$ cat src/rtl/fetch_sequencer.sv
// fetch_sequencer
// Multi-cycle fetch controller that owns the architectural program counter.
// Each instruction goes through a memory request, response capture, hand-off
// to the datapath and a PC load from the external next-PC datapath.
//
// State table:
//   S_REQ   | issue fetch request at pc_q (held off by stall_fetch)
//   S_WAIT  | request accepted, waiting for the instruction word
//   S_ISSUE | instruction presented to the datapath until inst_ready
//   S_FAULT | retired to a misaligned target; sticky until rst
//
// Ports:
//   clk, rst          clock, asynchronous active-high reset
//   next_pc           target computed for the presented instruction
//   stall_fetch       holds off new requests while high
//   imem_req_*        instruction memory request channel
//   imem_resp_*       instruction memory response channel
//   inst_valid/inst/inst_pc/inst_ready   datapath hand-off
//   fault             sticky misaligned-target fault
//   retired           count of retired instructions (wraps at 2^32)
module fetch_sequencer #(
    parameter logic [31:0] RESET_PC = 32'h0000_0000
) (
    input  logic        clk,
    input  logic        rst,
    input  logic [31:0] next_pc,
    input  logic        stall_fetch,
    output logic        imem_req_valid,
    output logic [31:0] imem_req_addr,
    input  logic        imem_req_ready,
    input  logic        imem_resp_valid,
    input  logic [31:0] imem_resp_data,
    output logic        inst_valid,
    output logic [31:0] inst,
    output logic [31:0] inst_pc,
    input  logic        inst_ready,
    output logic        fault,
    output logic [31:0] retired
);

    localparam logic [31:0] NOP = 32'h0000_0013;

    typedef enum logic [1:0] {
        S_REQ   = 2'd0,
        S_WAIT  = 2'd1,
        S_ISSUE = 2'd2,
        S_FAULT = 2'd3
    } state_t;

    state_t      state_q, state_d;
    logic [31:0] pc_q, pc_d;
    logic [31:0] inst_q, inst_d;
    logic [31:0] retired_q, retired_d;

    always_ff @(posedge clk or posedge rst) begin
        if (rst) begin
            state_q   <= S_REQ;
            pc_q      <= RESET_PC;
            inst_q    <= NOP;
            retired_q <= 32'd0;
        end else begin
            state_q   <= state_d;
            pc_q      <= pc_d;
            inst_q    <= inst_d;
            retired_q <= retired_d;
        end
    end

    always_comb begin
        state_d   = state_q;
        pc_d      = pc_q;
        inst_d    = inst_q;
        retired_d = retired_q;
        case (state_q)
            S_REQ: begin
                if (!stall_fetch && imem_req_ready) begin
                    state_d = S_WAIT;
                end
            end
            S_WAIT: begin
                if (imem_resp_valid) begin
                    inst_d  = imem_resp_data;
                    state_d = S_ISSUE;
                end
            end
            S_ISSUE: begin
                if (inst_ready) begin
                    // PC takes the target verbatim; a misaligned target is
                    // kept in the PC so it can be inspected after the fault.
                    pc_d      = next_pc;
                    retired_d = retired_q + 32'd1;
                    state_d   = (next_pc[1:0] == 2'b00) ? S_REQ : S_FAULT;
                end
            end
            S_FAULT: begin
                state_d = S_FAULT;
            end
            default: begin
                state_d = S_REQ;
            end
        endcase
    end

    assign imem_req_valid = (state_q == S_REQ) && !stall_fetch;
    assign imem_req_addr  = pc_q;
    assign inst_valid     = (state_q == S_ISSUE);
    assign inst           = inst_q;
    assign inst_pc        = pc_q;
    assign fault          = (state_q == S_FAULT);
    assign retired        = retired_q;

endmodule

$ cat config.mk
export PLATFORM = asap7
export DESIGN_NAME = fetch_sequencer
export DESIGN_NICKNAME = d
export VERILOG_FILES = /design/src/rtl/fetch_sequencer.sv
export SDC_FILE = /design/constraint.sdc
export NUM_CORES = 1
export LEC_CHECK = 0
export CORE_UTILIZATION = 56
export CORNER = TC
export DETAILED_ROUTE_END_ITERATION = 7
export DONT_BUFFER_PORTS = 1
export PLACE_DENSITY = 0.84
export SLEW_MARGIN = 20
export SYNTH_ARGS = -nofsm -noshare
export SYNTH_HDL_FRONTEND = slang
export SYNTH_SLANG_ARGS = --single-unit
$ cat constraint.sdc
# times in ps, capacitances in fF
create_clock -name clk -period 620 [get_ports clk]
set_clock_uncertainty 20 [all_clocks]
set_input_delay 93 -clock clk [delete_from_list [all_inputs] [get_ports clk]]
set_output_delay 93 -clock clk [all_outputs]
set_load 5 [all_outputs]
== Word level (Yosys, flattened, before mapping) ==
Index checks and enable logic that the tools add are counted.

* Memories: 0
* Input port bits: 70
* Bits in read-only memories: 0
* Bits in latches: 0
* Bits in writable memories: 0
* Output and inout bits: 131
* Bits in registers: 98

* Reductions and logical operators: 8
* Bitwise gates (word level): 0
* Mux-type cells: 5
* Order comparisons: 0
* $mul: 0
* Eq/ne operators: 6
* $add $sub $neg: 1
* Shifts and indexed selects: 0
* Divide/modulo/power cells: 0

{| class="wikitable"
|+ Operators by type and width
! operator !! number
|-
| 32-bit by 1-bit adder with 32-bit output, second input constant || 1
|-
| 2-bit two-way mux || 4
|-
| 2-bit one-hot mux with 4 select lines || 1
|-
| 2-bit == test, second input constant || 2
|-
| 2-bit zero test || 2
|-
| 2-bit inequality test, second input constant || 2
|-
| 2-bit AND reduction || 2
|-
| 3-bit AND reduction || 1
|-
| 2-bit by 1-bit == test with 1-bit output, second input constant || 1
|-
| 1-bit logical AND || 2
|-
| 2-bit by 1-bit inequality test with 1-bit output, second input constant || 1
|-
| 1-bit zero test || 1
|}

== Longest topological paths before layout ==
Gate-level depths: netlist of the first run.

* Word-level depth: 4
* Gate-level depth with buffers: 7
* Gate-level depth less buffers: 4

== Worst setup path before layout of the first run ==
OpenSTA, ideal clock, no wires.

* Kind: register to register
* Start: register retired_q[12] (netlist: retired[12])
* End: register retired_q[29] (netlist: retired[29])
* Stages on the path, launching flop included: 6
* Setup slack: 317.7 ps
* Arrival time: 254.4 ps
* Buffers on the path: 1
* Clock period less this slack: 302.3 ps
* Library setup time: 27.9 ps
* Data required time: 572.1 ps
* Path through: DFFASRHQNx1 > OR4x1 > BUFx3 > OR5x1 > OR5x1 > XNOR2x1

* Word-level cells in the longest chain between the ends: 1

{| class="wikitable"
|+ Ends and longest elaborated chain
! what !! RTL line !! RTL
|-
| start, declared || 53 || <nowiki>logic [31:0] retired_q, retired_d;</nowiki>
|-
| start signal, assigned || 65 || <nowiki>retired_q <= retired_d;</nowiki>
|-
| 32-bit by 1-bit adder with 32-bit output || 91 || <nowiki>retired_d = retired_q + 32'd1;</nowiki>
|}

Every way passes these cells.
A chain may end at the register's enable or synchronous reset.

== Final worst setup path of the first run ==
* Start: register state_q[1]
* End: register inst_q[12] (netlist: inst[12])

* Word-level cells in the longest chain between the ends: 2

{| class="wikitable"
|+ Ends and longest elaborated chain
! what !! RTL line !! RTL
|-
| start, declared || 50 || <nowiki>state_t state_q, state_d;</nowiki>
|-
| start signal, assigned || 62 || <nowiki>state_q <= state_d;</nowiki>
|-
| 2-bit by 1-bit == test with 1-bit output || 74 || <nowiki>case (state_q)</nowiki>
|-
| 2-bit AND reduction (no source line) || - ||
|-
| end signal, assigned || 64 || <nowiki>inst_q <= inst_d;</nowiki>
|-
| end, declared || 52 || <nowiki>logic [31:0] inst_q, inst_d;</nowiki>
|}

Every way passes these cells.

==> results of run 1 <==
[flip-flops by register name, indices dropped and copies added, names as in the netlist]
register / count
state_q: 2
imem_req_addr: 32
inst: 32
retired: 32
[stage by stage]
stage / setup WS [ps] / cell area [um^2] / power, mW / instances
6_report: 285 / 74.4 / 0.790 / 623
5_1_grt: 270 / 74.4 / 0.814 / 623
2_1_floorplan: 130 / 73.6 / 0.696 / 575
3_3_place_gp: 301 / 72.4 / 0.687 / 607
4_1_cts: 282 / 74.4 / 0.795 / 623
3_5_place_dp: 292 / 72.4 / 0.692 / 607
[report_power, final]
group          internal, mW  switching [mW]
Combinational         0.103           0.248
Clock                0.0436          0.0622
Sequential            0.280          0.0528
Total                 0.427           0.363
[logic make-up (layout without fill, tap and decap cells)]
logic type                after synthesis  in the layout  share of synthesized area
DFF                                    98             98                      0.536
AOI/OAI and AO/OA                      68             68                      0.101
xor gates and xnor gates               30             30                     0.0719
buffers and inverters                 153            121                      0.120
other                                   1             98                   0.000631
and+or+nand+nor                       128            128                      0.171
[layout by cell type (no fill, tap or decap), types with 5 or more instances in the layout]
cell,count
NAND2x1,64
NOR2x1,7
DFFASRHQNx1,98
XNOR2x2,18
OR4x1,25
TIEHIx1,98
OA21x2,64
AND2x2,5
OR5x1,10
BUFx4,9
OR3x1,12
INVx1,101
INVx3,5
XNOR2x1,12
[per-layer routing]
| metal | GRT usage | wire (um) | vias up |
|---|---|---|---|
| M2 | 0.185 | 400 | 2216 |
| M3 | 0.171 | 619 | 376 |
| M5 | 0.0571 | 116 | 2 |
| M4 | 0.0373 | 159 | 150 |
| M6 | 0 | 0 | 0 |
| M7 | 0 | 0 | - |
| M1 | - | - | 1451 |
[final timing paths]
kind / startpoint / end / slack [ps] / cells after the start
worst max-delay path: state_q[1]$_DFFE_PP0P_ / inst[12]$_DFFE_PP0P_ / 285 / 5
worst min-delay path: imem_resp_data[7] / inst[7]$_DFFE_PP0P_ / 9 / 1
worst max register to register: state_q[1]$_DFFE_PP0P_ / inst[12]$_DFFE_PP0P_ / 285 / 5
worst min register to register: imem_req_addr[14]$_DFFE_PP0P_ / imem_req_addr[14]$_DFFE_PP0P_ / 49 / 2
max in group asynchronous: rst / imem_req_addr[1]$_DFFE_PP0P_ / 423 / 2
min in group asynchronous: rst / inst[20]$_DFFE_PP0P_ / 14 / 1
[area by class of cell]
cell class / count / area [um^2]
Clock buffer: 11 / 1.33
Clock inverter: 5 / 0.612
Fill cell: 595 / 45.2
Inverter: 102 / 4.49
Multi-Input combinational cell: 226 / 23.8
Sequential cell: 98 / 37.1
Tap cell: 80 / 2.33
Tie cell: 98 / 4.29
Timing Repair Buffer: 3 / 0.321
==> out/qor.txt, run 1 <==
CP Class: reg2reg
Vias per cell: 6.73
Row count: 40
Hold Vio Cnt, Final: 0
Final core occ: 0.622
Ys async rst share: 1.00
Critical path startpoint category: flip-flop
First-pass GRT wire length: 2030 um
Status: completed
First-pass DRT Iterations: 3
Fmax: 2980 MHz
Crit-path cells: INVx1, OR3x1, BUFx3, NAND2x1, OA21x2
Nets@finish: 608
IO Port Bufs: 0
Top_reg_cell synth: DFFASRHQNx1
DR vias: 4195
Commonest cells in the synthesized netlist: 102 x INVx1, 98 x DFFASRHQNx1, 64 x NAND2x1, 64 x OA21x2, 48 x BUFx2
Final Routed Wirelength: 1300 um
Delay-heaviest family, CP: buffers and inverters
Syn-to-layout area delta: 7.23%
Post-synthesis sequential area ratio: 0.536
Die Width: 13.1 um
Worst rel slew slack: 0.334
Max-slew violation count: 0
Crit path buf inv count: 2
Worst-path fanout max: 65
Placeable core area: 120 um^2
Yosys warning count: 1
CTS tree: done
Kind of end point of the critical path: flip-flop
Arr. time, crit path: 363 ps
CP required: 648 ps
ANT nets after route: 0
WHS: 9.19 ps
Final setup vio count: 0
Worst-Margin Slew: 213 ps
Die H: 13.1 um
Power per cell area: 10600 nW/um^2
# H-tree levels: 3
Ratio of cells with drive above 1 in the final layout: 0.204
Placer congestion estimate: 0.577
Hold Crit Class: in2reg
CP peak stage delay: 88 ps
Cts hold-fix bufs: 0
Syn_area_per_cell: 0.145 um^2
Post-CTS sizing: 0
Total Die Area: 172 um^2
Ant diodes: 0
Root Driver: BUFx4
Synth top area cells: DFFASRHQNx1 54%, OA21x2 9.4%, NAND2x1 8.1%, INVx1 6.4%, BUFx2 5.0%
Setup TNS: 0 ps
Mapped Area: 69.3 um^2
CTS buffer count: 9
1st-iter DRT viols: 127
DRC viols: 0
Pin count of the biggest net entering global routing: 71
Remaining Overflow, GRT: 0
Most frequent cell after synthesis: INVx1
Area leader, netlist: DFFASRHQNx1
Clock Sinks: 98
Final Cycle Share: 0.541
GRT Util Overall: 0.0906
Maximum vdd drop: 8.50 mV
Number of synthesized register bits: 98
Boundary pin count: 201
HPWL Detailed: 991 um
Initial Utilization: 0.580
Maximum clock insertion buffer count: 2
Mapped Cells: 478
Cell variety after synth: 22
Post-synth top area share: 0.536
Max-cap violations: 0
Final worst path period need: 335 ps
Post-CTS Setup Bufs: 0
LEAKAGE: 43.1 nW
Vias in the first global route: 3975
Slowest-stage cell, CP: DFFASRHQNx1
Clock Latency Late Sink: 65 ps
Clk pin slew, worst setup/hold paths: 29 ps
Drt wl/cell: 2.08 um
RSZ-0062 raised after global routing: false
Note: power is estimated with default switching activity, not from simulation.
==> inputs of run 2 (changes only) <==
==> constraint.sdc (replaced) <==
# times in ps, capacitances in fF
create_clock -name clk -period 317 [get_ports clk]
set_clock_uncertainty 20 [all_clocks]
set_input_delay 47.55 -clock clk [delete_from_list [all_inputs] [get_ports clk]]
set_output_delay 47.55 -clock clk [all_outputs]
set_load 5 [all_outputs]
==> run 2 against run 1 <==
Compared with the run above:
- via count up 31%
- maximum frequency up 6.3%
- sequential share of layout area down 9.2 points
- cell count up 36%
- die area unchanged
- largest cell class unchanged
- critical path depth up 1
- register-to-register slack worse by 280 ps
- routed wire length up 34%
- global-route usage up 1.8 points
- power up 120%
- sequential power up 96%
- combinational power rose to 2.5 times the previous value
==> out/qor.txt, run 2 (synthesis gave the netlist of run 1 again) <==
Vias per cell: 6.48 (-3.8%)
Kind of end point of the critical path: flip-flop
CTS buffer count: 9 (unchanged)
Max-cap violations: 0 (unchanged)
Root Driver: BUFx4
First-pass DRT Iterations: 4 (+1)
M3 routed WL: 897 um (+45%)
Placeable core area: 120 um^2 (unchanged)
Die Width: 13.1 um (unchanged)
Worst rel slew slack: 0.450 (+0.116)
Final cell count without fillers: 846 (+36%)
Nets@finish: 831 (+37%)
Worst-Margin Slew: 176 ps (-37.0 ps)
Final Routed Wirelength: 1730 um (+34%)
Dpl cells: 628 (+3.5%)
Ant diodes: 0 (unchanged)
Final worst path period need: 315 ps (-19.9 ps)
Row count: 40 (unchanged)
Placer congestion estimate: 0.550 (-4.6%)
Vias in the first global route: 4920 (+24%)
R2r startpoint: state_q[1]$_DFFE_PP0P_
Total Die Area: 172 um^2 (unchanged)
Final setup vio count: 0 (unchanged)
ANT nets after route: 0 (unchanged)
Clk pin slew, worst setup/hold paths: 27 ps (about the same)
GRT Util Overall: 0.109 (+0.0182)
Remaining Overflow, GRT: 0 (unchanged)
Hold Vio Cnt, Final: 0 (unchanged)
HPWL Detailed: 1030 um (+3.7%)
CP Class: reg2reg
LEAKAGE: 62.5 nW (+45%)
Critical path startpoint category: flip-flop
CTS tree: done
Die H: 13.1 um (unchanged)
Critical Path Start: state_q[1]$_DFFE_PP0P_
Clock Sinks: 98 (unchanged)
DR vias: 5481 (+31%)
Hold Crit Class: in2reg
Pin count of the biggest net entering global routing: 53 (-25%)
Arr. time, crit path: 346 ps (-18 ps)
Hold Crit Start: next_pc[1]
Clock Latency Late Sink: 66 ps (about the same)
Power per cell area: 19100 nW/um^2 (+80%)
Wire length on M4: 208 um (+31%)
Status: completed
CP required: 347 ps (-301 ps)
WHS: 4.23 ps (-4.96 ps)
Worst-path fanout max: 52 (-20%)
Maximum vdd drop: 15.8 mV (+86%)
Ratio of cells with drive above 1 in the final layout: 0.439 (+0.234)
Syn-to-layout area delta: 31.5%
Power consumption: 1.74 mW (+120%)
Commonest cells after routing, fill and taps aside: 200 x BUFx2, 101 x INVx1, 98 x DFFASRHQNx1, 98 x TIEHIx1
# H-tree levels: 3 (unchanged)
Drt wl/cell: 2.05 um (-1.4%)
1st-iter DRT viols: 100 (-21%)
IO Port Bufs: 0 (unchanged)
Most common cell after layout, fill and taps aside: BUFx2
Initial Utilization: 0.580 (unchanged)
Boundary pin count: 201 (unchanged)
Maximum clock insertion buffer count: 2 (unchanged)
DRC viols: 0 (unchanged)
First-pass GRT wire length: 2440 um (+21%)
Final Cycle Share: 0.995 (+0.454)
Max-slew violation count: 0 (unchanged)
M2 Routed Length: 515 um (+29%)
Fmax: 3170 MHz (+6.3%)
-- run 2: path summary, 6_finish.rpt --
check | slack (ps) | cells past startpoint | to
min in group asynchronous | 21 | 5 | imem_req_addr[17]$_DFFE_PP0P_
min | 4 | 3 | imem_req_addr[1]$_DFFE_PP0P_
max in group asynchronous | 175 | 5 | inst[2]$_DFFE_PP0P_
min reg2reg | 57 | 2 | retired[1]$_DFFE_PP0P_
max | 2 | 6 | inst[17]$_DFFE_PP0P_
max reg2reg | 2 | 6 | inst[17]$_DFFE_PP0P_
-- run 2: repair_timing --
item                       CTS  global route
hold endpoints to repair   106           124
setup endpoints to repair    0             8
setup buffers                0             4
hold buffers               130            68
resized for setup            0             2
-- run 2: stage by stage --
stage	utilization	TNS, ps	area (um^2)	setup WS [ps]
after floorplan	-	0	73.6	14.7
after global placement	0.624	0	74.6	13.4
after detailed placement	0.624	0	74.6	8.07
after CTS	0.718	0	85.8	3.19
after global routing	0.763	-1.05	91.2	-0.603
final	0.763	0	91.2	1.53
-- run 2: power breakdown --
part / total (mW) / switching (mW) / internal [mW]
clock network: 0.207 / 0.121 / 0.0860
logic: 0.883 / 0.549 / 0.334
registers: 0.653 / 0.105 / 0.548
total: 1.74 / 0.775 / 0.968
-- run 2: critical path, cell delays in order, from the launching register on --
cell	delay, ps
DFFASRHQNx1	81
INVx1	27
OR3x1	40
BUFx6f	34
NAND2x1	30
OA21x2	26
BUFx2	18
-- run 2: area by class of cell --
cell class                 instances  area (um^2)
sequential                        98         37.1
fill                             486         28.4
multi-input combinational        226         23.9
timing repair buffer             226         17.4
inverter                         102         4.49
tie                               98         4.29
tap                               80         2.33
clock buffer                      13         1.44
clock inverter                     3        0.262
-- run 2: routing by layer --
metal | global-route usage | vias up | part of all wire
M2 | 0.212 | 2903 | 0.30
M4 | 0.0386 | 151 | 0.12
M1 | - | 1894 | -
M6 | 0 | 0 | 0
M5 | 0.0568 | 0 | 0.065
M3 | 0.227 | 533 | 0.52
M7 | 0 | - | 0
==> inputs of run 3 (changes only) <==
--- a/config.mk
+++ b/config.mk
@@ -10,7 +10,7 @@
 export DETAILED_ROUTE_END_ITERATION = 7
 export DONT_BUFFER_PORTS = 1
 export PLACE_DENSITY = 0.84
-export SLEW_MARGIN = 20
+export SLEW_MARGIN = 0
 export SYNTH_ARGS = -nofsm -noshare
 export SYNTH_HDL_FRONTEND = slang
 export SYNTH_SLANG_ARGS = --single-unit
==> constraint.sdc (replaced) <==
# times in ps, capacitances in fF
create_clock -name clk -period 315 [get_ports clk]
set_clock_uncertainty 20 [all_clocks]
set_input_delay 47.25 -clock clk [delete_from_list [all_inputs] [get_ports clk]]
set_output_delay 47.25 -clock clk [all_outputs]
set_load 5 [all_outputs]
==> run 3 against run 2 <==
Compared with the run above:
- via count is 1.6% lower
- clock-buffer cell count is 3 higher
- combinational power is 0.7% higher
- clock power is 12% higher
- sequential share of layout area is 0.15 points higher
- hold slack better by 0.43 ps
- routed wire length is 2.4% lower
- utilization is 0.28 points lower
- largest cell class unchanged
- cell area is 0.37% lower
- cell count is 0.59% lower
==> out/qor.txt, run 3 (synthesis gave the netlist of run 1 again) <==
First-pass DRT Iterations: 3 (-1)
Pin count of the biggest net entering global routing: 53 (unchanged)
1st-iter DRT viols: 83 (-17%)
Arr. time, crit path: 341 ps (-5 ps)
Clk pin slew, worst setup/hold paths: 27 ps (about the same)
CTS buffer count: 9 (unchanged)
Maximum clock insertion buffer count: 2 (unchanged)
Vias in the first global route: 4846 (-1.5%)
Critical Path Most Common Cell: BUFx6f
Row count: 40 (unchanged)
Fmax: 3210 MHz (+1.2%)
ANT nets after route: 0 (unchanged)
Final Routed Wirelength: 1690 um (-2.4%)
Max-slew violation count: 0 (unchanged)
M3 routed WL: 871 um (-2.9%)
Clock Sinks: 98 (unchanged)
Reg2Reg Depth: 6 (unchanged)
Final Cycle Share: 0.990 (-0.00555)
Wire length on M4: 223 um (+7.2%)
DRC viols: 0 (unchanged)
DR vias: 5392 (-1.6%)
Placer congestion estimate: 0.553 (+0.47%)
Worst-path fanout max: 31 (-40%)
Vias per cell: 6.41 (-1.0%)
Fillers: 475 (-2.3%)
Commonest cells after routing, fill and taps aside: 200 x BUFx2, 101 x INVx1, 98 x DFFASRHQNx1, 98 x TIEHIx1
First-pass GRT wire length: 2400 um (-1.7%)
GRT Util Overall: 0.106 (-0.00264)
Design area: 90.8 um^2 (-0.37%)
CP Class: reg2reg
M2 Routed Length: 475 um (-7.8%)
Clock Latency Late Sink: 65 ps (about the same)
Kind of end point of the critical path: flip-flop
Hold Vio Cnt, Final: 0 (unchanged)
HPWL Detailed: 1010 um (-2.0%)
Final core occ: 0.760 (-0.00280)
Die Width: 13.1 um (unchanged)
Syn-to-layout area delta: 31.0%
Hold Crit Class: in2reg
Power per cell area: 19500 nW/um^2 (+2.2%)
LEAKAGE: 61.2 nW (-2.0%)
WHS: 4.66 ps (+0.430 ps)
Ant diodes: 0 (unchanged)
Die H: 13.1 um (unchanged)
Crit path buf inv count: 3 (unchanged)
Crit-path cells: BUFx6f, OR3x1, BUFx6f, NAND2x1, OA21x2, BUFx2
Root Driver: BUFx4
Critical path startpoint category: flip-flop
Boundary pin count: 201 (unchanged)
CP required: 344 ps (-3 ps)
Worst rel slew slack: 0.379 (-0.0713)
Status: completed
IO Port Bufs: 0 (unchanged)
Slowest-stage cell, CP: DFFASRHQNx1
Placeable core area: 120 um^2 (unchanged)
Max-cap violations: 0 (unchanged)
Ratio of cells with drive above 1 in the final layout: 0.434 (-0.00500)
Placed cell area: 74.0 um^2 (-0.82%)
Final setup vio count: 0 (unchanged)
Hold Path Cell Cnt: 3 (unchanged)
Initial Utilization: 0.580 (unchanged)
Worst-Margin Slew: 199 ps (+22.8 ps)
Most common cell after layout, fill and taps aside: BUFx2
Crit path depth: 6 (unchanged)
Total Die Area: 172 um^2 (unchanged)
Delay-heaviest family, CP: buffers and inverters
CP peak stage delay: 80 ps (about the same)
Nets@finish: 826 (-0.60%)
# H-tree levels: 3 (unchanged)
CTS tree: done
Remaining Overflow, GRT: 0 (unchanged)
Maximum vdd drop: 19.4 mV (+22%)
Final worst path period need: 312 ps (-3.74 ps)
Drt wl/cell: 2.01 um (-1.8%)
-- run 3: cell count changes in the layout (fill, tap and decap cells not counted), sizes merged --
cell  change
BUF       -2
INV       -3
-- run 3: power by group --
group / internal, mW / total [mW] / switching, mW
Clock: 0.116 / 0.231 / 0.116
Combinational: 0.337 / 0.889 / 0.552
Sequential: 0.552 / 0.655 / 0.103
-- run 3: worst paths after layout --
check | startpoint | endpoint | slack [ps]
max | state_q[1]$_DFFE_PP0P_ | imem_req_addr[24]$_DFFE_PP0P_ | 3
max reg2reg | state_q[1]$_DFFE_PP0P_ | imem_req_addr[24]$_DFFE_PP0P_ | 3
min | next_pc[1] | imem_req_addr[1]$_DFFE_PP0P_ | 5
max in group asynchronous | rst | imem_req_addr[11]$_DFFE_PP0P_ | 164
min reg2reg | retired[0]$_DFFE_PP0P_ | retired[1]$_DFFE_PP0P_ | 57
min in group asynchronous | rst | inst[0]$_DFFE_PP1P_ | 20
-- run 3: timing repair --
item	in CTS	in global routing
resized for setup	0	1
hold buffers	130	68
endpoints found under the setup margin	0	25
endpoints found under the hold margin	110	120
setup buffers	0	4
-- run 3: per-layer routing --
metal / up-vias / global-route usage
M1: 1887 / -
M2: 2819 / 0.216
M3: 521 / 0.210
M4: 163 / 0.0429
M5: 2 / 0.0557
M6: 0 / 0
M7: - / 0
-- run 3: worst reg2reg max path: stages (launching register included) --
cell and delay [ps]:
DFFASRHQNx1 80, BUFx6f 30, OR3x1 48, BUFx6f 42
NAND2x1 34, OA21x2 25, BUFx2 18
-- run 3: stage by stage --
stage | setup WS (ps) | instances | TNS (ps) | power (mW)
after floorplan | 12.7 | 575 | 0 | 1.37
after global placement | 11.3 | 623 | 0 | 1.36
after detailed placement | 4.67 | 623 | 0 | 1.37
after CTS | 1.08 | 769 | 0 | 1.74
after global routing | -3.68 | 841 | -12.5 | 1.83
final | 3.27 | 841 | 0 | 1.78
-- run 3: layout make-up --
cell class	instances	area [um^2]	area share
clock buffers	16	2.00	0.0220
multi-input cells	226	23.9	0.263
repair buffers	221	16.7	0.184
well taps	80	2.33	0.0257
flip-flops and latches	98	37.1	0.409
tie cells	98	4.29	0.0472
inverters	102	4.49	0.0494
